The PDK used here is IHP SG13G2 with a modified .lib file: the timing, capacitance and power values were changed, while the .lef, .gds and wire RC files are unchanged. All results below are for the modified .lib, and differ from what the original PDK gives.

### config.mk
export PLATFORM = ihp-sg13g2
export DESIGN_NAME = proj_fm_reader
export DESIGN_NICKNAME = d
export VERILOG_FILES = /design/src/rtl/proj_pkg.sv /design/src/rtl/proj_fm_skid_fifo.sv /design/src/rtl/proj_fm_reader.sv
export SDC_FILE = /design/constraint.sdc
export NUM_CORES = 1
export LEC_CHECK = 0
export ABC_CLOCK_PERIOD_IN_PS = 8600
export BUFFER_PORTS_ARGS = -buffer_cell sg13g2_buf_4
export CAP_MARGIN = 5
export CELL_PAD_IN_SITES_DETAIL_PLACEMENT = 2
export CELL_PAD_IN_SITES_GLOBAL_PLACEMENT = 2
export CORE_MARGIN = 20
export CORE_UTILIZATION = 40
export CTS_BUF_LIST = sg13g2_buf_2 sg13g2_buf_4 sg13g2_buf_8
export CTS_CLUSTER_SIZE = 8
export DETAILED_ROUTE_END_ITERATION = 8
export GPL_TIMING_DRIVEN = 0
export LIB_FILES = /design/modified/sg13g2_stdcell_typ_1p20V_25C.lib
export PLACE_DENSITY_LB_ADDON = 0.1
export RECOVER_POWER = 100
export SETUP_SLACK_MARGIN = 0.4
export SLEW_MARGIN = 20
export SYNTH_ARGS = -nofsm -noshare
export SYNTH_HDL_FRONTEND = slang
export SYNTH_SLANG_ARGS = --single-unit
### constraint.sdc
create_clock -name in_clk -period 8.6 [get_ports in_clk]
set_clock_uncertainty 0.2 [all_clocks]
set_input_delay 0.43 -clock in_clk [delete_from_list [all_inputs] [get_ports in_clk]]
set_output_delay 0.43 -clock in_clk [all_outputs]
set_load 0.02 [all_outputs]
### src/rtl/proj_pkg.sv
// Shared sizing and state encoding for the FM signature buffer read side.
package proj_pkg;

  localparam int unsigned FM_BUFFER_SIZE = 16;
  localparam int unsigned FM_DATA_W      = 32;

  typedef enum logic [1:0] {
    IDLE,
    READ,
    DRAIN,
    DONE
  } fm_rd_state_t;

endpackage

### src/rtl/proj_fm_skid_fifo.sv
// Two-entry FIFO that buffers RAM read data ahead of the valid/ready output.
module proj_fm_skid_fifo #(
  parameter int unsigned WIDTH = 33
) (
  input  logic             clk,
  input  logic             rst,
  input  logic             push,
  input  logic [WIDTH-1:0] push_data,
  input  logic             pop,
  output logic [WIDTH-1:0] head,
  output logic [1:0]       count
);

  logic [WIDTH-1:0] mem [2];
  logic             wr_ptr;
  logic             rd_ptr;

  always_ff @(posedge clk or posedge rst) begin
    if (rst) begin
      mem[0] <= '0;
      mem[1] <= '0;
      wr_ptr <= 1'b0;
      rd_ptr <= 1'b0;
      count  <= 2'd0;
    end else begin
      if (push) begin
        mem[wr_ptr] <= push_data;
        wr_ptr      <= ~wr_ptr;
      end
      if (pop) begin
        rd_ptr <= ~rd_ptr;
      end
      count <= count + 2'(push) - 2'(pop);
    end
  end

  assign head = mem[rd_ptr];

endmodule

### src/rtl/proj_fm_reader.sv
// Sweeps the FM buffer in address order, streams each entry over valid/ready
// and records the minimum entry of the sweep.
module proj_fm_reader #(
  parameter int unsigned FM_BUFFER_SIZE = proj_pkg::FM_BUFFER_SIZE,
  parameter int unsigned DATA_W         = proj_pkg::FM_DATA_W,
  parameter int unsigned ADDR_W         = $clog2(FM_BUFFER_SIZE)
) (
  input  logic              in_clk,
  input  logic              in_rst,
  input  logic              start,
  output logic              rd_en,
  output logic [ADDR_W-1:0] rd_addr,
  input  logic [DATA_W-1:0] rd_data,
  output logic [DATA_W-1:0] out_data,
  output logic              out_valid,
  input  logic              out_ready,
  output logic              out_last,
  output logic              busy,
  output logic              done,
  output logic [DATA_W-1:0] min_value,
  output logic              start_err
);

  import proj_pkg::*;

  localparam logic [ADDR_W-1:0] LAST_ADDR = ADDR_W'(FM_BUFFER_SIZE - 1);

  fm_rd_state_t      state;
  logic              rd_pending;
  logic              rd_pending_last;
  logic [1:0]        fifo_count;
  logic [DATA_W:0]   fifo_head;
  logic              handshake;
  logic [2:0]        credits_used;
  logic              last_out;
  logic [DATA_W-1:0] run_min;
  logic [DATA_W-1:0] run_min_next;

  assign out_valid = (fifo_count != 2'd0);
  assign out_data  = fifo_head[DATA_W-1:0];
  assign out_last  = out_valid & fifo_head[DATA_W];

  // Credits count words already buffered or in flight, net of this cycle's pop,
  // so a steady ready stream still issues one read per cycle.
  always_comb begin
    handshake    = out_valid & out_ready;
    credits_used = {1'b0, fifo_count} + {2'b00, rd_pending} - {2'b00, handshake};
    rd_en        = (state == READ) && (credits_used < 3'd2);
    last_out     = !rd_pending && ((fifo_count == 2'd0) || (fifo_count == 2'd1 && handshake));
    run_min_next = (handshake && (out_data < run_min)) ? out_data : run_min;
  end

  always_ff @(posedge in_clk or posedge in_rst) begin
    if (in_rst) begin
      state           <= IDLE;
      rd_addr         <= '0;
      rd_pending      <= 1'b0;
      rd_pending_last <= 1'b0;
      busy            <= 1'b0;
      done            <= 1'b0;
      start_err       <= 1'b0;
      min_value       <= '1;
      run_min         <= '1;
    end else begin
      rd_pending      <= rd_en;
      rd_pending_last <= rd_en && (rd_addr == LAST_ADDR);
      done            <= 1'b0;
      start_err       <= start && (state != IDLE);
      run_min         <= run_min_next;
      unique case (state)
        IDLE: begin
          if (start) begin
            state   <= READ;
            busy    <= 1'b1;
            rd_addr <= '0;
            run_min <= '1;
          end
        end
        READ: begin
          if (rd_en) begin
            if (rd_addr == LAST_ADDR) begin
              state <= DRAIN;
            end else begin
              rd_addr <= rd_addr + 1'b1;
            end
          end
        end
        DRAIN: begin
          // Fold in the final word's compare on the same edge it is accepted.
          if (last_out) begin
            state     <= DONE;
            done      <= 1'b1;
            busy      <= 1'b0;
            min_value <= run_min_next;
          end
        end
        DONE: begin
          state <= IDLE;
        end
        default: state <= IDLE;
      endcase
    end
  end

  proj_fm_skid_fifo #(
    .WIDTH(DATA_W + 1)
  ) u_fifo (
    .clk      (in_clk),
    .rst      (in_rst),
    .push     (rd_pending),
    .push_data({rd_pending_last, rd_data}),
    .pop      (handshake),
    .head     (fifo_head),
    .count    (fifo_count)
  );

endmodule

### ihp-sg13g2_excerpts/config.mk
# Some lines of ihp-sg13g2/config.mk
# The design's config.mk overrides what is set with ?=.
export DONT_USE_CELLS += \
sg13g2_lgcp_1 \
sg13g2_sighold \
sg13g2_slgcp_1 \
sg13g2_dfrbp_2
export IO_PLACER_V ?= Metal2
export IO_PLACER_H ?= Metal3
export MIN_ROUTING_LAYER    ?= Metal2
export MAX_ROUTING_LAYER    ?= Metal5
### ihp-sg13g2_excerpts/tech.lef
# Some lines of ihp-sg13g2/lef/sg13g2_tech.lef
LAYER Metal1
  TYPE ROUTING ;
  DIRECTION HORIZONTAL ;
  PITCH 0.42 ;
  WIDTH 0.16 ;
END Metal1
LAYER Metal2
  TYPE ROUTING ;
  DIRECTION VERTICAL ;
  PITCH 0.48 ;
  WIDTH 0.20 ;
END Metal2
LAYER Metal3
  TYPE ROUTING ;
  DIRECTION HORIZONTAL ;
  PITCH 0.42 ;
  WIDTH 0.20 ;
END Metal3
LAYER Metal4
  TYPE ROUTING ;
  DIRECTION VERTICAL ;
  PITCH 0.48 ;
  WIDTH 0.20 ;
END Metal4
LAYER Metal5
  TYPE ROUTING ;
  DIRECTION HORIZONTAL ;
  PITCH 0.42 ;
  WIDTH 0.20 ;
END Metal5
# Some lines of ihp-sg13g2/lef/sg13g2_stdcell.lef
SITE CoreSite
  CLASS CORE ;
  SIZE 0.48 BY 3.78 ;
END CoreSite
### ihp-sg13g2_excerpts/setRC.tcl
# Some lines of ihp-sg13g2/setRC.tcl
# kohm/um and pF/um, for estimates until the routed wires are extracted.
set_layer_rc -layer Metal2 -resistance 2.53519E-03 -capacitance 1.69121E-04
set_layer_rc -layer Metal3 -resistance 1.54329E-03 -capacitance 1.82832E-04
set_layer_rc -layer Metal4 -resistance 6.31424E-04 -capacitance 1.66454E-04
set_layer_rc -layer Metal5 -resistance 6.84051E-04 -capacitance 8.57431E-05
set_wire_rc -signal -resistance 2.07259E-03 -capacitance 1.73072E-04
set_wire_rc -clock -resistance 2.48603E-03 -capacitance 1.44812E-04
### ihp-sg13g2_excerpts/modified/cells.lib
/* Modified .lib (not the original IHP SG13G2 values) */
/* An excerpt, not the whole library; the values are the modified ones that the flow read. It holds,
   for a selection of cell families, the type with the most total area after synthesis (run 1). It
   also covers part of the worst setup path after synthesis (run 1). Some of that path's arcs have
   their delay table, with only the index points near the path's slews and loads. Of an arc's
   conditions, only those that set its delay on the path are kept. The other tables are samples, cut
   to their first index points. Other cells, attributes and tables are omitted. */
/* /design/modified/sg13g2_stdcell_typ_1p20V_25C.lib (modified) */
library (sg13g2_stdcell_typ_1p20V_25C) {
  delay_model : table_lookup;
  capacitive_load_unit (1,pf);
  leakage_power_unit : "1pW";
  time_unit : "1ns";
  voltage_unit : "1V";
  nom_voltage : 1.2;
  power_lut_template (POWER_7x7ds1) {
    variable_1 : input_transition_time;
    variable_2 : total_output_net_capacitance;
  }
  lu_table_template (TIMING_DELAY_7x7ds1) {
    variable_1 : input_net_transition;
    variable_2 : total_output_net_capacitance;
  }
  power_lut_template (passive_POWER_7x1ds1) {
    variable_1 : input_transition_time;
  }
  cell (sg13g2_a21o_1) {
    area : 12.7008;
    cell_leakage_power : 390.991;
    pin (X) {
      direction : "output";
      function : "((A1*A2)+B1)";
    }
    pin (A1) {
      direction : "input";
      capacitance : 0.00301651;
    }
    pin (A2) {
      direction : "input";
      capacitance : 0.00311615;
    }
    pin (B1) {
      direction : "input";
      capacitance : 0.00292111;
    }
  }
  cell (sg13g2_a221oi_1) {
    area : 14.5152;
    pin (Y) {
      direction : "output";
      function : "!((A1*A2)+(B1*B2)+C1)";
      timing () {
        related_pin : "B2";
        timing_sense : negative_unate;
        timing_type : combinational;
        when : "(A1 * !A2 * B1 * !C1)";
        cell_rise (TIMING_DELAY_7x7ds1) {
          index_1 ("0.0186, 0.0966");
          index_2 ("0.001, 0.0234, 0.039");
          values ( \
            "0.0933823, 0.267003, 0.386413", \
            "0.118552, 0.293703, 0.413403" \
          );
        }
      }
    }
    pin (A1) {
      direction : "input";
      capacitance : 0.00329287;
    }
    pin (A2) {
      direction : "input";
      capacitance : 0.00333274;
    }
    pin (B1) {
      direction : "input";
      capacitance : 0.00324623;
    }
    pin (B2) {
      direction : "input";
      capacitance : 0.00335285;
    }
    pin (C1) {
      direction : "input";
      capacitance : 0.00317005;
    }
  }
  cell (sg13g2_and2_1) {
    area : 9.072;
    cell_leakage_power : 181.645;
    pin (X) {
      direction : "output";
      function : "(A*B)";
    }
    pin (A) {
      direction : "input";
      capacitance : 0.00277139;
    }
    pin (B) {
      direction : "input";
      capacitance : 0.00276437;
    }
  }
  cell (sg13g2_and3_2) {
    area : 12.7008;
    pin (X) {
      direction : "output";
      function : "(A*B*C)";
      timing () {
        related_pin : "C";
        timing_sense : positive_unate;
        timing_type : combinational;
        cell_rise (TIMING_DELAY_7x7ds1) {
          index_1 ("0.0186, 0.0966");
          index_2 ("0.001, 0.0468");
          values ( \
            "0.137512, 0.235313", \
            "0.170536, 0.268642" \
          );
        }
      }
    }
    pin (A) {
      direction : "input";
      capacitance : 0.00278436;
    }
    pin (B) {
      direction : "input";
      capacitance : 0.00275112;
    }
    pin (C) {
      direction : "input";
      capacitance : 0.00275535;
    }
  }
  cell (sg13g2_buf_1) {
    area : 7.2576;
    cell_leakage_power : 186.436;
    pin (X) {
      direction : "output";
      function : "A";
    }
    pin (A) {
      direction : "input";
      capacitance : 0.00303294;
    }
  }
  cell (sg13g2_buf_8) {
    area : 23.5872;
    pin (X) {
      direction : "output";
      function : "A";
      timing () {
        related_pin : "A";
        timing_sense : positive_unate;
        timing_type : combinational;
        cell_rise (TIMING_DELAY_7x7ds1) {
          index_1 ("0.0186, 0.0966");
          index_2 ("0.001, 0.1872, 0.312");
          values ( \
            "0.0497247, 0.114553, 0.153594", \
            "0.0833739, 0.149249, 0.188158" \
          );
        }
      }
    }
    pin (A) {
      direction : "input";
      capacitance : 0.0114781;
    }
  }
  cell (sg13g2_dfrbpq_1) {
    area : 48.9888;
    cell_leakage_power : 1245.66;
    pin (Q) {
      direction : "output";
      function : "IQ";
      timing () {
        related_pin : "CLK";
        timing_sense : non_unate;
        timing_type : rising_edge;
        cell_rise (TIMING_DELAY_7x7ds1) {
          index_1 ("0.0186, 0.0966");
          index_2 ("0.001, 0.0234");
          values ( \
            "0.214147, 0.303532", \
            "0.26562, 0.355792" \
          );
        }
      }
    }
    pin (CLK) {
      direction : "input";
      capacitance : 0.00310204;
      internal_power () {
        rise_power (passive_POWER_7x1ds1) {
          index_1 ("0.0186, 0.0966, 0.174");
          values ( \
            "0.00740136, 0.00714254, 0.00716022" \
          );
        }
      }
    }
    pin (D) {
      direction : "input";
      capacitance : 0.00158997;
    }
    pin (RESET_B) {
      direction : "input";
      capacitance : 0.00569706;
    }
    ff (IQ,IQN) {
      clear : "RESET_B'";
      clocked_on : "CLK";
      next_state : "D";
    }
  }
  cell (sg13g2_inv_1) {
    area : 5.4432;
    cell_leakage_power : 85.6844;
    pin (Y) {
      direction : "output";
      function : "!(A)";
      timing () {
        related_pin : "A";
        timing_sense : negative_unate;
        timing_type : combinational;
        cell_rise (TIMING_DELAY_7x7ds1) {
          index_1 ("0.0186, 0.0966, 0.174");
          index_2 ("0.001, 0.0234, 0.039");
          values ( \
            "0.0170687, 0.0704644, 0.106354", \
            "0.0330617, 0.105725, 0.143044", \
            "0.0410512, 0.133655, 0.175327" \
          );
        }
      }
    }
    pin (A) {
      direction : "input";
      capacitance : 0.00326889;
    }
  }
  cell (sg13g2_mux2_1) {
    area : 18.144;
    cell_leakage_power : 534.556;
    pin (X) {
      direction : "output";
      function : "(!S*A0)+(S*A1)";
      internal_power () {
        related_pin : "S";
        rise_power (POWER_7x7ds1) {
          index_1 ("0.0186, 0.0966, 0.174");
          index_2 ("0.001, 0.0234, 0.039");
          values ( \
            "0.00953061, 0.00993024, 0.00995911", \
            "0.0094347, 0.00981407, 0.00987539", \
            "0.00940194, 0.00970697, 0.00977165" \
          );
        }
      }
    }
    pin (A0) {
      direction : "input";
      capacitance : 0.00375374;
    }
    pin (A1) {
      direction : "input";
      capacitance : 0.00389422;
    }
    pin (S) {
      direction : "input";
      capacitance : 0.00681792;
    }
  }
  cell (sg13g2_mux2_2) {
    area : 19.9584;
    pin (X) {
      direction : "output";
      function : "(!S*A0)+(S*A1)";
      timing () {
        related_pin : "S";
        timing_sense : negative_unate;
        timing_type : combinational;
        when : "(A0 * !A1)";
        cell_fall (TIMING_DELAY_7x7ds1) {
          index_1 ("0.0186, 0.0966");
          index_2 ("0.001, 0.0468");
          values ( \
            "0.134366, 0.200385", \
            "0.162386, 0.228617" \
          );
        }
      }
    }
    pin (A0) {
      direction : "input";
      capacitance : 0.00374231;
    }
    pin (A1) {
      direction : "input";
      capacitance : 0.00388161;
    }
    pin (S) {
      direction : "input";
      capacitance : 0.00680694;
    }
  }
  cell (sg13g2_nand3_1) {
    area : 9.072;
    cell_leakage_power : 197.038;
    pin (Y) {
      direction : "output";
      function : "!(A*B*C)";
      internal_power () {
        related_pin : "C";
        rise_power (POWER_7x7ds1) {
          index_1 ("0.0186, 0.0966");
          index_2 ("0.001, 0.0234");
          values ( \
            "0.00258449, 0.00259759", \
            "0.00235118, 0.00248034" \
          );
        }
      }
    }
    pin (A) {
      direction : "input";
      capacitance : 0.00339813;
    }
    pin (B) {
      direction : "input";
      capacitance : 0.0035512;
    }
    pin (C) {
      direction : "input";
      capacitance : 0.00351542;
    }
  }
  cell (sg13g2_nand4_1) {
    area : 10.8864;
    pin (Y) {
      direction : "output";
      function : "!(A*B*C*D)";
      timing () {
        related_pin : "C";
        timing_sense : negative_unate;
        timing_type : combinational;
        cell_fall (TIMING_DELAY_7x7ds1) {
          index_1 ("0.0186, 0.0966");
          index_2 ("0.001, 0.0234");
          values ( \
            "0.0839411, 0.272541", \
            "0.11113, 0.304328" \
          );
        }
      }
    }
    pin (A) {
      direction : "input";
      capacitance : 0.00338782;
    }
    pin (B) {
      direction : "input";
      capacitance : 0.0035522;
    }
    pin (C) {
      direction : "input";
      capacitance : 0.0035743;
    }
    pin (D) {
      direction : "input";
      capacitance : 0.00353922;
    }
  }
  cell (sg13g2_nor2_1) {
    area : 7.2576;
    cell_leakage_power : 224.723;
    pin (Y) {
      direction : "output";
      function : "!(A+B)";
      timing () {
        related_pin : "A";
        timing_sense : negative_unate;
        timing_type : combinational;
        cell_rise (TIMING_DELAY_7x7ds1) {
          index_1 ("0.0186, 0.0966");
          index_2 ("0.001, 0.0234, 0.039");
          values ( \
            "0.0440453, 0.181563, 0.275831", \
            "0.0688911, 0.214242, 0.308827" \
          );
        }
      }
    }
    pin (A) {
      direction : "input";
      capacitance : 0.00428736;
    }
    pin (B) {
      direction : "input";
      capacitance : 0.00411587;
    }
  }
  cell (sg13g2_o21ai_1) {
    area : 9.072;
    cell_leakage_power : 248.214;
    pin (Y) {
      direction : "output";
      function : "!((A1+A2)*B1)";
      timing () {
        related_pin : "A1";
        timing_sense : negative_unate;
        timing_type : combinational;
        cell_rise (TIMING_DELAY_7x7ds1) {
          index_1 ("0.0186, 0.0966, 0.174");
          index_2 ("0.001, 0.0234, 0.039");
          values ( \
            "0.0942465, 0.315314, 0.466687", \
            "0.134441, 0.361005, 0.512778", \
            "0.160576, 0.400109, 0.552437" \
          );
        }
      }
    }
    pin (A1) {
      direction : "input";
      capacitance : 0.00418072;
    }
    pin (A2) {
      direction : "input";
      capacitance : 0.00414234;
    }
    pin (B1) {
      direction : "input";
      capacitance : 0.00397994;
    }
  }
  cell (sg13g2_or2_1) {
    area : 9.072;
    cell_leakage_power : 172.343;
    pin (X) {
      direction : "output";
      function : "(A+B)";
      timing () {
        related_pin : "B";
        timing_sense : positive_unate;
        timing_type : combinational;
        cell_rise (TIMING_DELAY_7x7ds1) {
          index_1 ("0.0186, 0.0966");
          index_2 ("0.001, 0.0234");
          values ( \
            "0.0542783, 0.122529", \
            "0.0898192, 0.158794" \
          );
        }
      }
    }
    pin (A) {
      direction : "input";
      capacitance : 0.00306125;
    }
    pin (B) {
      direction : "input";
      capacitance : 0.00284843;
    }
  }
  cell (sg13g2_xnor2_1) {
    area : 14.5152;
    cell_leakage_power : 268.778;
    pin (Y) {
      direction : "output";
      function : "!(A^B)";
      timing () {
        related_pin : "A";
        timing_sense : non_unate;
        timing_type : combinational;
        cell_rise (TIMING_DELAY_7x7ds1) {
          index_1 ("0.0186, 0.0966, 0.174");
          index_2 ("0.001, 0.0234");
          values ( \
            "0.0435169, 0.149132", \
            "0.0655502, 0.174866", \
            "0.0792378, 0.197094" \
          );
        }
      }
    }
    pin (A) {
      direction : "input";
      capacitance : 0.00601532;
    }
    pin (B) {
      direction : "input";
      capacitance : 0.00544449;
    }
  }
}
(results with the modified .lib)
* After elaboration in Yosys (flattened, before gate mapping)
Cells that the tools add are included.
** Word-level totals
- Register bits after elaboration :: 145
- Input bits :: 36
- Output and inout port bits :: 74
- Word-level logic and storage cells :: 82
** Cells by class
- Add/subtract/negate cells :: 5
- Magnitude comparators :: 5
- Eq/ne operators :: 10
- Multiplexer cells :: 23
- Bitwise logic cells :: 6
- Reductions and logical operators :: 19
** Operators with widths (count)
- $mux 33 :: 4
- $mux 32 :: 3
- $bwmux 66 :: 1
- $demux 33 s1 :: 1
- $lt 32x32->1 :: 1
- $mux 4 :: 3
- $mux 2 :: 4
- $ne 2x2->1 const B :: 4
- $pmux 2 s4 :: 1
- $pmux 4 s2 :: 1
- $reduce_and 4->1 :: 2
- $reduce_bool 2->1 :: 4
- $logic_and 1x1->1 :: 7
- $add 4x1->4 const B :: 1
- $eq 2x1->1 const B :: 2
- $eq 2x2->1 const B :: 2
- $eq 4x4->1 const B :: 1
- $ge 2x2->1 const B :: 2
- $logic_not 2->1 :: 2
- $mux 1 :: 4
- $not 1->2 :: 2
- $add 2x1->3 :: 1
- $lt 3x2->1 const B :: 1
- $reduce_and 3->1 :: 1
- 11 further kinds :: 13

* Logic depth before layout (Yosys ltp)
Gate-level depths: netlist (run 1).
- Depth in word-level cells :: 9
- Depth in mapped cells :: 14
- Mapped depth without buffers :: 10

* Cells and area by module
From an unflattened synthesis (run 1), not the netlist that was laid out.
** Unflattened totals
- Cell total of the unflattened synthesis :: 616
- Area, all modules :: 12618.8 um^2
** Modules (own cells, without submodules)
- proj_fm_reader :: times used 1, cells an instance 424, area each 6910.8 um^2, sequential area each 3674.2 um^2
- proj_fm_skid_fifo :: times used 1, cells an instance 192, area each 5708.1 um^2, sequential area each 3429.2 um^2

* Worst setup path after synthesis (run 1)
OpenSTA, ideal clock, no wires.
- Path type :: register to register
- Start point :: reg u_fifo.rd_ptr
- End point :: reg run_min[13]
- Library setup time :: 165 ps
- Arrival :: 1806 ps
- Data required time :: 8235 ps
- Path slack :: 6429 ps
- Cell stages (with the launch flop) :: 14
- Buffers on the path :: 5
- Clock period less this slack :: 2171 ps
- Cell sequence :: dfrbpq_1 > buf_8 > buf_16 > mux2_2 > or2_1 > a221oi_1 > or2_1 > nand4_1 > a221oi_1 > buf_4 > and3_2 > buf_4 > buf_8 > mux2_1
** On the way
- Cells in the longest elaborated chain, start to end :: 9
** Ends and longest elaborated chain
- start: declaration :: RTL line proj_fm_skid_fifo.sv:16 : logic rd_ptr;
- start signal: assignment :: RTL line proj_fm_skid_fifo.sv:31 : rd_ptr <= ~rd_ptr;
- $not 1->2 (not written as such) * :: RTL line proj_fm_skid_fifo.sv:37 : assign head = mem[rd_ptr];
- $mux 33 (not written as such) * (3 in series) :: RTL line proj_fm_skid_fifo.sv:37
- via out_data[19] :: RTL line proj_fm_reader.sv:14 : output logic [DATA_W-1:0] out_data,
- $lt 32x32->1 * :: RTL line proj_fm_reader.sv:50 : run_min_next = (handshake && (out_data < run_min)) ? out_data : run_min;
- $logic_and 1x1->1 * :: RTL line proj_fm_reader.sv:50
- $mux 32 * :: RTL line proj_fm_reader.sv:50
- $mux 32 :: RTL line proj_fm_reader.sv:72 : if (start) begin
- $mux 32 * :: RTL line proj_fm_reader.sv:70 : unique case (state)
- end signal: assignment :: RTL line proj_fm_reader.sv:69 : run_min <= run_min_next;
- end: declaration :: RTL line proj_fm_reader.sv:36 : logic [DATA_W-1:0] run_min;
The timed path passes the listed nets; every way through them passes the cells marked *. The select of a mux whose other input is x is not followed.
A chain may end at the register's enable or synchronous reset.

* Final worst setup path (run 1)
- Start point :: reg u_fifo.rd_ptr
- End point :: reg run_min[16]
** On the way
- Cells in the longest elaborated chain, start to end :: 9
** Ends and longest elaborated chain (RTL line)
- $not 1->2 (not written as such) * :: proj_fm_skid_fifo.sv:37
- $mux 33 (not written as such) * (3 in series) :: proj_fm_skid_fifo.sv:37
- $lt 32x32->1 :: proj_fm_reader.sv:50
- $logic_and 1x1->1 :: proj_fm_reader.sv:50
- $mux 32 * :: proj_fm_reader.sv:50
- $mux 32 :: proj_fm_reader.sv:72
- $mux 32 * :: proj_fm_reader.sv:70
Mark *: on every way between the ends. The rest lies on a longest branch, timed or not. The select of a mux whose other input is x is not followed.

* Use of the excerpt's cells after synthesis (run 1)
** Cells by type
- dfrbpq_1 :: count 145, total area 7103.4 um^2
- mux2_1 :: count 125, total area 2268.0 um^2
- nand3_1 :: count 66, total area 598.8 um^2
- nor2_1 :: count 60, total area 435.5 um^2
- a21o_1 :: count 32, total area 406.4 um^2
- nand4_1 :: count 35, total area 381.0 um^2
- buf_1 :: count 49, total area 355.6 um^2
- and2_1 :: count 39, total area 353.8 um^2
- inv_1 :: count 43, total area 234.1 um^2
- o21ai_1 :: count 19, total area 172.4 um^2
- buf_8 :: count 6, total area 141.5 um^2
- or2_1 :: count 13, total area 117.9 um^2
- xnor2_1 :: count 8, total area 116.1 um^2
- mux2_2 :: count 5, total area 99.8 um^2
- a221oi_1 :: count 4, total area 58.1 um^2
- and3_2 :: count 1, total area 12.7 um^2
- types not in the excerpt (15) :: count 170, total area 1590.8 um^2
- all cells :: count 820, total area 14445.8 um^2

* Slew, load and delay along the worst setup path after synthesis (run 1)
OpenSTA, ideal clock, no wires.
** Start of the path
- Path type :: register to register
- Launch clock arrival :: 0.0000 ns
** Arcs
- dfrbpq_1 :: pins CLK -> Q, edges rise -> rise, input transition 0.0000 ns, output load 0.0117 pF, arc delay 0.2444 ns, output arrival 0.2444 ns
- buf_8 :: pins A -> X, edges rise -> rise, input transition 0.0796 ns, output load 0.0768 pF, arc delay 0.1028 ns, output arrival 0.3471 ns
- buf_16 :: pins A -> X, edges rise -> rise, input transition 0.0472 ns, output load 0.0735 pF, arc delay 0.0750 ns, output arrival 0.4221 ns
- mux2_2 :: pins S -> X, edges rise -> fall, input transition 0.0296 ns, output load 0.0381 pF, arc delay 0.1918 ns, output arrival 0.6139 ns
- or2_1 :: pins B -> X, edges fall -> fall, input transition 0.0747 ns, output load 0.0033 pF, arc delay 0.1203 ns, output arrival 0.7342 ns
- a221oi_1 :: pins B2 -> Y, edges fall -> rise, input transition 0.0310 ns, output load 0.0029 pF, arc delay 0.1122 ns, output arrival 0.8464 ns
- or2_1 :: pins B -> X, edges rise -> rise, input transition 0.0946 ns, output load 0.0037 pF, arc delay 0.0972 ns, output arrival 0.9437 ns
- nand4_1 :: pins C -> Y, edges rise -> fall, input transition 0.0295 ns, output load 0.0033 pF, arc delay 0.1070 ns, output arrival 1.0507 ns
- a221oi_1 :: pins B2 -> Y, edges fall -> rise, input transition 0.0849 ns, output load 0.0052 pF, arc delay 0.1473 ns, output arrival 1.1981 ns
- buf_4 :: pins A -> X, edges rise -> rise, input transition 0.1185 ns, output load 0.0322 pF, arc delay 0.1309 ns, output arrival 1.3289 ns
- and3_2 :: pins C -> X, edges rise -> rise, input transition 0.0465 ns, output load 0.0052 pF, arc delay 0.1582 ns, output arrival 1.4872 ns
- buf_4 :: pins A -> X, edges rise -> rise, input transition 0.0420 ns, output load 0.0419 pF, arc delay 0.1040 ns, output arrival 1.5912 ns
- buf_8 :: pins A -> X, edges rise -> rise, input transition 0.0521 ns, output load 0.0688 pF, arc delay 0.0880 ns, output arrival 1.6792 ns
- mux2_1 :: pins S -> X, edges rise -> fall, input transition 0.0430 ns, output load 0.0016 pF, arc delay 0.1267 ns, output arrival 1.8059 ns
** End of the path
- Arrival :: 1.8059 ns
- Data required time :: 8.2353 ns
- Path slack :: 6.4294 ns

(results with the modified .lib)
==> load_flow_metrics.sql, run 1 <==
INSERT INTO impl_metrics (metric_group, metric, value, unit) VALUES
('run_status', 'run_status', 'finished with violations', ''),
('run_status', 'failed_checks', 'max-fanout violations', ''),
('worst_setup_path', 'timing.critical_path.to_type', 'register', ''),
('yosys', 'seq_area_frac_synth', '0.4917', ''),
('yosys', 'synth-compound-area-share', '0.06252', ''),
('clocking', 'post_cts_setup_buffer_count', '0', ''),
('floorplan', 'placement_rows', '49', ''),
('sta', 'fin_tns_setup', '0', 'ns'),
('cells_and_area', 'final_net_count', '1096', ''),
('worst_setup_path', 'cell_seen_most_often_among_critical_path_stages', 'sg13g2_buf_1', ''),
('sta', 'transition_at_the_pin_with_the_smallest_max_transition_slack', '0.3362', 'ns'),
('detailed_routing', 'routed_wirelength', '39410', 'um'),
('sta', 'max_freq', '209.4', 'MHz'),
('global_route', 'grt_first_pass_wirelength', '59350', 'um'),
('cells_and_area', 'layout.filler_cells', '2219', ''),
('clocking', 'cts.reportedPaths.clkPinSlew', '0.02', 'ns'),
('clocking', 'holdBufCountCts', '0', ''),
('sta', 'period_share', '0.5552', ''),
('yosys', 'postSynthAreaPerCell', '17.62', 'um2'),
('worst_setup_path', 'cp_top_family', 'buffers and inverters', ''),
('sta', 'fanout_violations', '1', ''),
('worst_setup_path', 'kind_of_launch_point_of_the_worst_setup_path', 'register', ''),
('detailed_routing', 'drt_drc_violations_left', '0', ''),
('clocking', 'clock_tree_from_tritoncts', 'built', ''),
('yosys', 'mappedNetlistNets', '856', ''),
('cells_and_area', 'antenna_cells', '0', ''),
('worst_setup_path', 'max_stage_delay', '0.48', 'ns'),
('clocking', 'cts_max_path_buffers', '3', ''),
('detailed_routing', 'drt_iter0_drc', '330', ''),
('floorplan', 'chipHeight', '230.0', 'um'),
('clocking', 'worst_skew_pair.late_latency', '0.30', 'ns'),
('yosys', 'yosysWarnings', '1', ''),
('sta', 'min_period', '4.775', 'ns'),
('floorplan', 'die-area', '52920', 'um2'),
('power', 'vdd_drop_max', '3.551', 'mV'),
('place', 'globalplace.congestion', '0.5188', ''),
('sta', 'setup_viol', '0', ''),
('power', 'total_leakage_power', '2055', 'nW'),
('yosys', 'synth.lib_cells_used.distinct', '31', ''),
('floorplan', 'die_x', '230.0', 'um'),
('worst_setup_path', 'worst-path-buf-inv', '11', ''),
('clocking', 'cts_buffers', '49', ''),
('yosys', 'synth_top_flop_cell', 'sg13g2_dfrbpq_1', ''),
('power', 'powerDensity', '164.6', 'nW/um2'),
('worst_setup_path', 'critPathRequiredTime', '8.53', 'ns'),
('sta', 'max_slew_margin', '0.8659', ''),
('cells_and_area', 'most-common-layout-cells', '206 x sg13g2_buf_1, 145 x sg13g2_dfrbpq_1, 130 x sg13g2_mux2_1', ''),
('global_route', 'pin_count_of_the_biggest_net_entering_global_routing', '17', ''),
('cells_and_area', 'ratio_of_cells_with_drive_above_1_in_the_final_layout', '0.09133', ''),
('global_route', 'all_layer_global_routing_usage', '0.1004', ''),
('cells_and_area', 'area_delta_synth_final', '19.19', '%'),
('yosys', 'muxShareOfSynthArea', '0.1639', ''),
('sta', 'finalHoldViolations', '0', ''),
('worst_hold_path', 'worst_hold_path_type', 'in -> reg', ''),
('global_route', 'grt_antenna_before_repair', '0', ''),
('sta', 'final.hold.worst_slack', '0.1133', 'ns'),
('global_route', 'first_global_vias', '7655', ''),
('global_route', 'grt.overflow.total', '0', ''),
('yosys', 'gate_count_post_synth', '820', ''),
('clocking', 'post_cts_resized', '0', ''),
('floorplan', 'floorplan.core_area', '35120', 'um2'),
('detailed_routing', 'wl_per_cell', '36.73', 'um'),
('worst_setup_path', 'arrival_worst_endpoint', '4.70', 'ns'),
('place', 'hpwlAfterDp', '31240', 'um'),
('clocking', 'cts_root_buffer', 'sg13g2_buf_8', ''),
('detailed_routing', 'detail_route.vias_per_cell', '6.391', ''),
('clocking', 'cts-htree-levels', '5', ''),
('cells_and_area', 'final_common_cell', 'sg13g2_buf_1', ''),
('detailed_routing', 'number_of_vias_after_detailed_routing', '6858', ''),
('floorplan', 'tap_cells', '0', ''),
('detailed_routing', 'final_antenna_net_count', '0', '');
==> layer usage <==
| metal | GRT usage | wire (um) | vias up |
|---|---|---|---|
| Metal3 | 0.1583 | 17400 | 100 |
| Metal5 | 0 | 0 | - |
| Metal2 | 0.2526 | 21360 | 3297 |
| Metal4 | 0.0004996 | 653 | 0 |
| Metal1 | - | - | 3461 |
==> power by group <==
group          internal (mW)  total [mW]  switching (mW)
Combinational          0.504        1.30           0.799
Sequential             0.853        1.02           0.162
Clock                  0.254       0.516           0.260
Total                   1.61        2.83            1.22
==> sequential cells by signal, summed over array words and instances (netlist names) <==
| signal | flops |
|---|---|
| run_min | 32 |
| start_err | 1 |
| busy | 1 |
| rd_pending | 1 |
| u_fifo.wr_ptr | 1 |
| u_fifo.mem | 66 |
| rd_pending_last | 1 |
| min_value | 32 |
| u_fifo.rd_ptr | 1 |
| done | 1 |
| state | 2 |
| rd_addr | 4 |
| u_fifo.count | 2 |
==> cells by family after synthesis <==
family | after synthesis
flops | 145
xor+xnor | 12
mux | 130
buf+inv | 108
compound gates | 82
simple gates | 343
==> synthesized netlist by cell type (6+ instances only) <==
cell type,instances,area [um2]
sg13g2_a21oi_1,15,136.1
sg13g2_buf_1,49,355.6
sg13g2_nand3_1,66,598.8
sg13g2_nand2_1,73,529.8
sg13g2_buf_2,6,54.43
sg13g2_nor3_1,33,299.4
sg13g2_a21o_1,32,406.4
sg13g2_buf_8,6,141.5
sg13g2_xnor2_1,8,116.1
sg13g2_a22oi_1,12,130.2
sg13g2_mux2_1,125,2268
sg13g2_o21ai_1,19,172.4
sg13g2_dfrbpq_1,145,7103
sg13g2_inv_1,43,234.1
sg13g2_or2_1,13,117.9
sg13g2_nand4_1,35,381.0
sg13g2_and2_1,39,353.8
sg13g2_nor2_1,60,435.5
==> area by class of cell <==
class / count / area (um2) / area share
flip-flops and latches: 145 / 7103 / 0.4125
multi-input cells: 567 / 6459 / 0.3751
repair buffers: 189 / 1684 / 0.09779
clock buffers: 49 / 1156 / 0.06712
plain buffers: 65 / 500.8 / 0.02908
inverters: 43 / 234.1 / 0.01359
clock inverters: 15 / 81.65 / 0.004742
==> path summary, 6_finish.rpt <==
kind,from,to,slack (ns),cells past startpoint
min in group asynchronous,in_rst,min_value[9]$_DFFE_PP1P_,0.56,3
max reg2reg,u_fifo.rd_ptr$_DFFE_PP0P_,run_min[16]$_DFF_PP1_,3.83,19
max,u_fifo.rd_ptr$_DFFE_PP0P_,run_min[16]$_DFF_PP1_,3.83,19
min reg2reg,u_fifo.wr_ptr$_DFFE_PP0P_,u_fifo.wr_ptr$_DFFE_PP0P_,0.18,1
min,start,start_err$_DFF_PP0_,0.11,2
max in group asynchronous,in_rst,min_value[6]$_DFFE_PP1P_,6.81,6
==> per-stage QoR <==
step                      std cells  utilization  setup WS [ns]  cell area [um2]  power [mW]
after floorplan                 820            -          5.239            14450       1.915
after global placement          929       0.4564          4.325            16030       2.289
after detailed placement       1009       0.4730          4.659            16610       2.391
after CTS                      1073       0.5082          4.608            17850       2.928
after global routing           1073       0.4903          3.541            17220       3.014
final                          1073       0.4903          3.825            17220       2.835
Power figures use the tool's default switching activity.
==> inputs of run 2 (changes only) <==
--- a/config.mk
+++ b/config.mk
@@ -5,13 +5,13 @@
 export SDC_FILE = /design/constraint.sdc
 export NUM_CORES = 1
 export LEC_CHECK = 0
-export ABC_CLOCK_PERIOD_IN_PS = 8600
+export ABC_CLOCK_PERIOD_IN_PS = 4000
 export BUFFER_PORTS_ARGS = -buffer_cell sg13g2_buf_4
 export CAP_MARGIN = 5
 export CELL_PAD_IN_SITES_DETAIL_PLACEMENT = 2
 export CELL_PAD_IN_SITES_GLOBAL_PLACEMENT = 2
 export CORE_MARGIN = 20
-export CORE_UTILIZATION = 40
+export CORE_UTILIZATION = 37
 export CTS_BUF_LIST = sg13g2_buf_2 sg13g2_buf_4 sg13g2_buf_8
 export CTS_CLUSTER_SIZE = 8
 export DETAILED_ROUTE_END_ITERATION = 8
==> constraint.sdc (replaced) <==
create_clock -name in_clk -period 4 [get_ports in_clk]
set_clock_uncertainty 0.2 [all_clocks]
set_input_delay 0.2 -clock in_clk [delete_from_list [all_inputs] [get_ports in_clk]]
set_output_delay 0.2 -clock in_clk [all_outputs]
set_load 0.02 [all_outputs]
(results with the modified .lib)
==> run 2 against run 1 <==
  * The flow still finishes with violations (max-fanout violations)
  * Clock power is 120% higher
  * Maximum frequency up 35%
  * Wire length rose by 0.61%
  * Register-to-register slack got worse by 3.4 ns
  * Core utilization down 2.1 points
  * Count of clock-buffer cells in the layout unchanged
  * Critical endpoint is now run_min[17]$_DFF_PP1_
  * Highest routed layer unchanged
==> load_flow_metrics.sql, run 2 (synthesized netlist as in run 1, its figures left out) <==
INSERT INTO impl_metrics (metric_group, metric, value, unit) VALUES
('sta', 'min_period', '3.549', 'ns'),
('cells_and_area', 'most-common-layout-cells', '194 x sg13g2_buf_1, 145 x sg13g2_dfrbpq_1, 130 x sg13g2_mux2_1', ''),
('clocking', 'cts-htree-levels', '5', ''),
('run_status', 'run_status', 'finished with violations', ''),
('sta', 'transition_at_the_pin_with_the_smallest_max_transition_slack', '0.3508', 'ns'),
('clocking', 'worst_skew_pair.late_latency', '0.30', 'ns'),
('power', 'netSwitchingPower', '2.624', 'mW'),
('floorplan', 'initial_utilization', '0.3798', ''),
('worst_setup_path', 'cell_seen_most_often_among_critical_path_stages', 'sg13g2_buf_1', ''),
('power', 'share_comb_of_total_power', '0.462', ''),
('detailed_routing', 'number_of_vias_after_detailed_routing', '6955', ''),
('power', 'p_clk_frac', '0.183', ''),
('power', 'p_seq_frac', '0.356', ''),
('power', 'vdd_drop_max', '6.223', 'mV'),
('worst_setup_path', 'timing.critical_path.fanout_max', '8', ''),
('clocking', 'cts_root_buffer', 'sg13g2_buf_8', ''),
('place', 'hpwlAfterDp', '31080', 'um'),
('cells_and_area', 'layout.filler_cells', '2388', ''),
('detailed_routing', 'drt_drc_violations_left', '0', ''),
('detailed_routing', 'detail_route.first_pass.iterations', '5', ''),
('sta', 'rsz_0062_raised_after_global_routing', 'no', ''),
('run', 'max_cap_viol_count', '0', ''),
('clocking', 'cts_buffers', '49', ''),
('clocking', 'cts_max_path_buffers', '3', ''),
('floorplan', 'tap_cells', '0', ''),
('sta', 'period_share', '0.8873', ''),
('detailed_routing', 'routed-wl-metal4', '593', 'um'),
('cells_and_area', 'top_regs', 'u_fifo.mem x66, min_value x32, run_min x32', ''),
('global_route', 'pin_count_of_the_biggest_net_entering_global_routing', '17', ''),
('run_status', 'failed_checks', 'max-fanout violations', ''),
('worst_setup_path', 'critPathRequiredTime', '3.93', 'ns'),
('worst_setup_path', 'arrival_worst_endpoint', '3.48', 'ns'),
('floorplan', 'die-area', '56450', 'um2'),
('worst_setup_path', 'max_stage_delay', '0.29', 'ns'),
('worst_setup_path', 'worst-path-buf-inv', '11', ''),
('detailed_routing', 'drt-metal2-wl', '21140', 'um'),
('floorplan', 'design.portCount', '110', ''),
('power', 'powerDensity', '343.5', 'nW/um2'),
('power', 'switching_share', '0.4278', ''),
('global_route', 'grt.overflow.total', '0', ''),
('worst_setup_path', 'worst_path_max_delay_cell', 'sg13g2_buf_1', ''),
('worst_setup_path', 'cp_top_family', 'buffers and inverters', ''),
('power', 'p_int', '3.507', 'mW'),
('worst_setup_path', 'timing.critical_path.to_type', 'register', ''),
('place', 'place_inst', '1009', ''),
('worst_setup_path', 'kind_of_launch_point_of_the_worst_setup_path', 'register', ''),
('floorplan', 'die_x', '237.6', 'um'),
('global_route', 'first_global_vias', '7777', ''),
('cells_and_area', 'final-instance-count-excl-fill', '1107', ''),
('detailed_routing', 'detail_route.vias_per_cell', '6.283', ''),
('detailed_routing', 'routed_wirelength', '39660', 'um'),
('worst_setup_path', 'crit_type', 'reg -> reg', ''),
('cells_and_area', 'area_delta_synth_final', '23.59', '%'),
('sta', 'max_slew_margin', '0.8601', ''),
('cells_and_area', 'antenna_cells', '0', ''),
('sta', 'maxSlewViolCount', '0', ''),
('clocking', 'clock_tree_from_tritoncts', 'built', ''),
('sta', 'fanout_violations', '1', ''),
('power', 'final_total_power', '6.133', 'mW'),
('sta', 'max_freq', '281.8', 'MHz'),
('global_route', 'grt_first_pass_wirelength', '59880', 'um'),
('place', 'globalplace.congestion', '0.5180', ''),
('global_route', 'all_layer_global_routing_usage', '0.09468', ''),
('detailed_routing', 'drt_iter0_drc', '307', ''),
('cells_and_area', 'max_reg_flops', '66', ''),
('detailed_routing', 'final_antenna_net_count', '0', ''),
('worst_hold_path', 'worst_hold_path_type', 'reg -> reg', ''),
('floorplan', 'floorplan.core_area', '38030', 'um2'),
('cells_and_area', 'ratio_of_cells_with_drive_above_1_in_the_final_layout', '0.1012', ''),
('sta', 'setup_viol', '0', ''),
('place', 'buffer_ports.inserted', '109', ''),
('floorplan', 'chipHeight', '237.6', 'um'),
('clocking', 'numClockSinks', '145', ''),
('global_route', 'grt_antenna_before_repair', '0', ''),
('power', 'total_leakage_power', '2330', 'nW'),
('detailed_routing', 'wl_metal3', '17930', 'um'),
('cells_and_area', 'final_net_count', '1130', ''),
('worst_setup_path', 'worstPathCellList', 'buf_8 -> buf_2 -> buf_1 -> buf_1 -> buf_8 -> buf_2 -> mux2_1 -> a22oi_1 -> nand3b_1 -> nand4_1 -> a221oi_1 -> buf_1 -> buf_1 -> and3_2 -> buf_4 -> buf_8 -> buf_2 -> mux2_1', ''),
('cells_and_area', 'register_with_the_highest_flop_count', 'u_fifo.mem', ''),
('detailed_routing', 'wl_per_cell', '35.82', 'um'),
('floorplan', 'placement_rows', '51', ''),
('sta', 'finalHoldViolations', '0', ''),
('clocking', 'cts.reportedPaths.clkPinSlew', '0.02', 'ns'),
('cells_and_area', 'final_common_cell', 'sg13g2_buf_1', '');
run 2: cell types whose count changed in the layout (fill, tap and decap cells not counted), sizes merged:
cell,before,now
buf,299,302
dlygate4sd3,2,34
dlygate4sd2,2,1
run 2: final timing paths:
kind                                           start                    endpoint  slack [ns]  cells past startpoint
setup / recovery           u_fifo.rd_ptr$_DFFE_PP0P_       run_min[17]$_DFF_PP1_        0.45                     18
hold / removal             u_fifo.wr_ptr$_DFFE_PP0P_   u_fifo.wr_ptr$_DFFE_PP0P_        0.18                      1
setup reg to reg           u_fifo.rd_ptr$_DFFE_PP0P_       run_min[17]$_DFF_PP1_        0.45                     18
hold reg to reg            u_fifo.wr_ptr$_DFFE_PP0P_   u_fifo.wr_ptr$_DFFE_PP0P_        0.18                      1
max in group asynchronous                     in_rst   min_value[24]$_DFFE_PP1P_        2.32                      7
min in group asynchronous                     in_rst  u_fifo.mem[43]$_DFFE_PP0P_        0.43                      4
run 2: what timing repair did:
action / CTS / global route
setup buffers: 0 / 0
pin swaps: 0 / 1
gates resized for setup: 3 / 4
hold endpoints to repair: 67 / 0
hold buffers: 34 / 0
endpoints found under the setup margin: 54 / 24
run 2: per-stage QoR:
stage	setup TNS, ns	util	setup WS, ns	cell area [um2]	hold slack (ns)
final	0	0.4694	0.4509	17850	0.1840
after global routing	0	0.4694	0.2411	17850	0.1908
after CTS	0	0.4840	0.4315	18410	0.1856
after detailed placement	0	0.4367	0.07325	16610	0.1762
after global placement	-2.726	0.4214	-0.06322	16030	0.1588
after floorplan	0	-	0.8688	14450	0.1079
run 2: area by class of cell:
class / instances / area [um2] / share of cell area
timing repair buffer: 223 / 2264 / 0.1268
sequential: 145 / 7103 / 0.3979
clock inverter: 15 / 81.65 / 0.004573
buffer: 65 / 566.1 / 0.03171
clock buffer: 49 / 1156 / 0.06474
multi-input combinational: 567 / 6448 / 0.3612
inverter: 43 / 234.1 / 0.01311
run 2: metal layers:
layer   vias to the layer above  GRT usage  part of all wire
Metal5                        -          0                 0
Metal4                        0          0             0.015
Metal3                       81     0.1502              0.45
Metal2                     3351     0.2374              0.53
Metal1                     3523          -                 -
run 2: power by group through the flow:
stage / Sequential (mW) / Clock, mW / Combinational, mW
floorplan: 2.08 / 0 / 2.03
global placement: 2.16 / 0 / 2.77
detailed placement: 2.19 / 0 / 2.95
CTS: 2.18 / 1.13 / 2.99
global route: 2.24 / 1.20 / 3.10
finish: 2.18 / 1.12 / 2.83
==> inputs of run 3 (changes only) <==
--- a/config.mk
+++ b/config.mk
@@ -5,13 +5,13 @@
 export SDC_FILE = /design/constraint.sdc
 export NUM_CORES = 1
 export LEC_CHECK = 0
-export ABC_CLOCK_PERIOD_IN_PS = 4000
+export ABC_CLOCK_PERIOD_IN_PS = 3500
 export BUFFER_PORTS_ARGS = -buffer_cell sg13g2_buf_4
 export CAP_MARGIN = 5
 export CELL_PAD_IN_SITES_DETAIL_PLACEMENT = 2
 export CELL_PAD_IN_SITES_GLOBAL_PLACEMENT = 2
 export CORE_MARGIN = 20
-export CORE_UTILIZATION = 37
+export CORE_UTILIZATION = 40
 export CTS_BUF_LIST = sg13g2_buf_2 sg13g2_buf_4 sg13g2_buf_8
 export CTS_CLUSTER_SIZE = 8
 export DETAILED_ROUTE_END_ITERATION = 8
==> constraint.sdc (replaced) <==
create_clock -name in_clk -period 3.5 [get_ports in_clk]
set_clock_uncertainty 0.2 [all_clocks]
set_input_delay 0.175 -clock in_clk [delete_from_list [all_inputs] [get_ports in_clk]]
set_output_delay 0.175 -clock in_clk [all_outputs]
set_load 0.02 [all_outputs]
(results with the modified .lib)
==> run 3 against run 2 <==
  * The flow still finishes with violations (max-fanout violations)
  * Power is 17% higher
  * Hold slack better by 0.0022 ns
  * Flip-flop and latch count stayed put
  * Core utilization is 4.6 points higher
  * Register-to-register slack worse by 0.09 ns
  * First-iteration DRC count is 25% higher
  * Cell area is 1.4% higher
  * Die area is 6.3% lower
  * Highest routed layer unchanged
==> load_flow_metrics.sql, run 3 (synthesized netlist as in run 1, its figures left out) <==
INSERT INTO impl_metrics (metric_group, metric, value, unit) VALUES
('run_status', 'run_status', 'finished with violations', ''),
('run_status', 'failed_checks', 'max-fanout violations', ''),
('place', 'buffer_ports.inserted', '109', ''),
('cells_and_area', 'ratio_of_cells_with_drive_above_1_in_the_final_layout', '0.1184', ''),
('sta', 'setup_viol', '0', ''),
('clocking', 'clock_tree_from_tritoncts', 'built', ''),
('global_route', 'grt_first_pass_wirelength', '61080', 'um'),
('floorplan', 'floorplan.core_area', '35120', 'um2'),
('worst_setup_path', 'critPathRequiredTime', '3.43', 'ns'),
('cells_and_area', 'top_regs', 'u_fifo.mem x66, min_value x32, run_min x32', ''),
('global_route', 'grt.overflow.total', '0', ''),
('sta', 'min_period', '3.141', 'ns'),
('detailed_routing', 'drt-metal2-wl', '22190', 'um'),
('detailed_routing', 'drt_iter0_drc', '384', ''),
('global_route', 'grt_antenna_before_repair', '0', ''),
('global_route', 'pin_count_of_the_biggest_net_entering_global_routing', '17', ''),
('clocking', 'cts_root_buffer', 'sg13g2_buf_8', ''),
('cells_and_area', 'area_delta_synth_final', '25.28', '%'),
('global_route', 'first_global_vias', '7930', ''),
('run', 'max_cap_viol_count', '0', ''),
('detailed_routing', 'wl_per_cell', '36.53', 'um'),
('cells_and_area', 'final_common_cell', 'sg13g2_buf_1', ''),
('sta', 'fanout_violations', '1', ''),
('floorplan', 'initial_utilization', '0.4114', ''),
('detailed_routing', 'routed-wl-metal4', '917', 'um'),
('floorplan', 'die-area', '52920', 'um2'),
('floorplan', 'tap_cells', '0', ''),
('floorplan', 'chipHeight', '230.0', 'um'),
('detailed_routing', 'wl_metal3', '17630', 'um'),
('cells_and_area', 'ff_latch_area', '7103', 'um2'),
('detailed_routing', 'drt_drc_violations_left', '0', ''),
('detailed_routing', 'final_antenna_net_count', '0', ''),
('worst_setup_path', 'arrival_worst_endpoint', '3.07', 'ns'),
('clocking', 'cts-htree-levels', '5', ''),
('worst_setup_path', 'timing.critical_path.to_type', 'register', ''),
('power', 'p_int', '4.081', 'mW'),
('worst_hold_path', 'worst_hold_path_type', 'reg -> reg', ''),
('cells_and_area', 'layout.filler_cells', '2166', ''),
('sta', 'max_slew_margin', '0.8634', ''),
('power', 'netSwitchingPower', '3.081', 'mW'),
('cells_and_area', 'most-common-layout-cells', '187 x sg13g2_buf_1, 145 x sg13g2_dfrbpq_1, 126 x sg13g2_mux2_1', ''),
('worst_setup_path', 'timing.critical_path.fanout_max', '8', ''),
('power', 'switching_share', '0.4301', ''),
('place', 'hpwlAfterDp', '31200', 'um'),
('cells_and_area', 'post_route_core_utilization', '0.5154', ''),
('cells_and_area', 'max_reg_flops', '66', ''),
('clocking', 'cts_buffers', '49', ''),
('cells_and_area', 'final_net_count', '1138', ''),
('clocking', 'worst_skew_pair.late_latency', '0.30', 'ns'),
('power', 'share_comb_of_total_power', '0.471', ''),
('cells_and_area', 'multi_input_area', '6467', 'um2'),
('place', 'place_inst', '1010', ''),
('sta', 'max_freq', '318.4', 'MHz'),
('global_route', 'all_layer_global_routing_usage', '0.1023', ''),
('sta', 'finalHoldViolations', '0', ''),
('detailed_routing', 'detail_route.first_pass.iterations', '6', ''),
('sta', 'transition_at_the_pin_with_the_smallest_max_transition_slack', '0.3426', 'ns'),
('clocking', 'cts_max_path_buffers', '3', ''),
('worst_setup_path', 'kind_of_launch_point_of_the_worst_setup_path', 'register', ''),
('sta', 'rsz_0062_raised_after_global_routing', 'no', ''),
('detailed_routing', 'detail_route.vias_per_cell', '6.351', ''),
('sta', 'maxSlewViolCount', '0', ''),
('power', 'total_leakage_power', '2008', 'nW'),
('detailed_routing', 'routed_wirelength', '40730', 'um'),
('power', 'vdd_drop_max', '7.459', 'mV'),
('floorplan', 'design.portCount', '110', ''),
('clocking', 'cts.reportedPaths.clkPinSlew', '0.03', 'ns'),
('floorplan', 'die_x', '230.0', 'um'),
('power', 'p_seq_frac', '0.351', ''),
('cells_and_area', 'final-instance-count-excl-fill', '1115', ''),
('worst_setup_path', 'crit_type', 'reg -> reg', ''),
('detailed_routing', 'number_of_vias_after_detailed_routing', '7081', ''),
('power', 'powerDensity', '395.8', 'nW/um2'),
('clocking', 'numClockSinks', '145', ''),
('sta', 'period_share', '0.8974', ''),
('cells_and_area', 'antenna_cells', '0', ''),
('power', 'p_clk_frac', '0.178', ''),
('cells_and_area', 'register_with_the_highest_flop_count', 'u_fifo.mem', ''),
('floorplan', 'placement_rows', '49', ''),
('place', 'globalplace.congestion', '0.5206', '');
==> run 3: timing repair <==
action | CTS | global route
hold buffers | 34 | 0
gates cloned | 0 | 0
hold endpoints to repair | 67 | 0
pin swaps | 2 | 8
setup endpoints to repair | 64 | 45
gates resized for setup | 16 | 9
setup buffers | 0 | 7
==> run 3: layout make-up <==
class                   instances  share of cell area
flip-flops and latches        145              0.3925
multi-input cells             567              0.3573
repair buffers                231              0.1335
clock buffers                  49             0.06386
plain buffers                  65             0.03539
inverters                      43             0.01293
clock inverters                15            0.004511
==> run 3: path summary, 6_finish.rpt <==
path	from	endpoint	slack, ns	depth (start not counted)
worst max-delay path	u_fifo.rd_ptr$_DFFE_PP0P_	run_min[16]$_DFF_PP1_	0.36	18
worst min-delay path	busy$_DFFE_PP0P_	busy$_DFFE_PP0P_	0.19	1
min in group asynchronous	in_rst	min_value[9]$_DFFE_PP1P_	0.32	3
worst min register to register	busy$_DFFE_PP0P_	busy$_DFFE_PP0P_	0.19	1
max in group asynchronous	in_rst	min_value[24]$_DFFE_PP1P_	1.94	6
worst max register to register	u_fifo.rd_ptr$_DFFE_PP0P_	run_min[16]$_DFF_PP1_	0.36	18
==> run 3: worst max-delay path: stages (launching register included) <==
cell and delay, ns:
sg13g2_dfrbpq_1 0.27, sg13g2_buf_8 0.09, sg13g2_buf_8 0.08, sg13g2_buf_16 0.07
sg13g2_buf_4 0.13, sg13g2_buf_8 0.10, sg13g2_buf_1 0.28, sg13g2_mux2_2 0.26
sg13g2_a22oi_1 0.09, sg13g2_or2_1 0.14, sg13g2_nand4_1 0.19, sg13g2_a221oi_1 0.16
sg13g2_buf_4 0.13, sg13g2_buf_2 0.12, sg13g2_and3_2 0.18, sg13g2_buf_4 0.12
sg13g2_buf_8 0.08, sg13g2_buf_4 0.13, sg13g2_mux2_1 0.15
==> run 3: metrics by stage <==
step	setup WS [ns]	hold slack [ns]	total power [mW]	TNS, ns	cell area, um2
3_5_place_dp	-0.3844	0.1573	5.880	-12.09	16620
4_1_cts	0.4023	0.1656	7.216	0	18450
6_report	0.3592	0.1862	7.164	0	18100
5_1_grt	0.2100	0.1765	7.609	0	18100
2_1_floorplan	1.329	0.08290	4.698	0	14450
3_3_place_gp	0.8855	0.1535	5.611	0	16030
==> run 3: power by group through the flow <==
| stage | registers [mW] | logic (mW) | clock network (mW) |
|---|---|---|---|
| 6_report | 2.51 | 3.38 | 1.28 |
| 4_1_cts | 2.50 | 3.45 | 1.27 |
| 3_3_place_gp | 2.46 | 3.15 | 0 |
| 2_1_floorplan | 2.37 | 2.32 | 0 |
| 3_5_place_dp | 2.50 | 3.38 | 0 |
| 5_1_grt | 2.57 | 3.67 | 1.37 |
==> run 3: per-layer routing <==
metal / share of wire / vias up / track usage
Metal2: 0.54 / 3434 / 0.2570
Metal3: 0.43 / 118 / 0.1604
Metal5: 0 / - / 0
Metal1: - / 3529 / -
Metal4: 0.023 / 0 / 0.002165
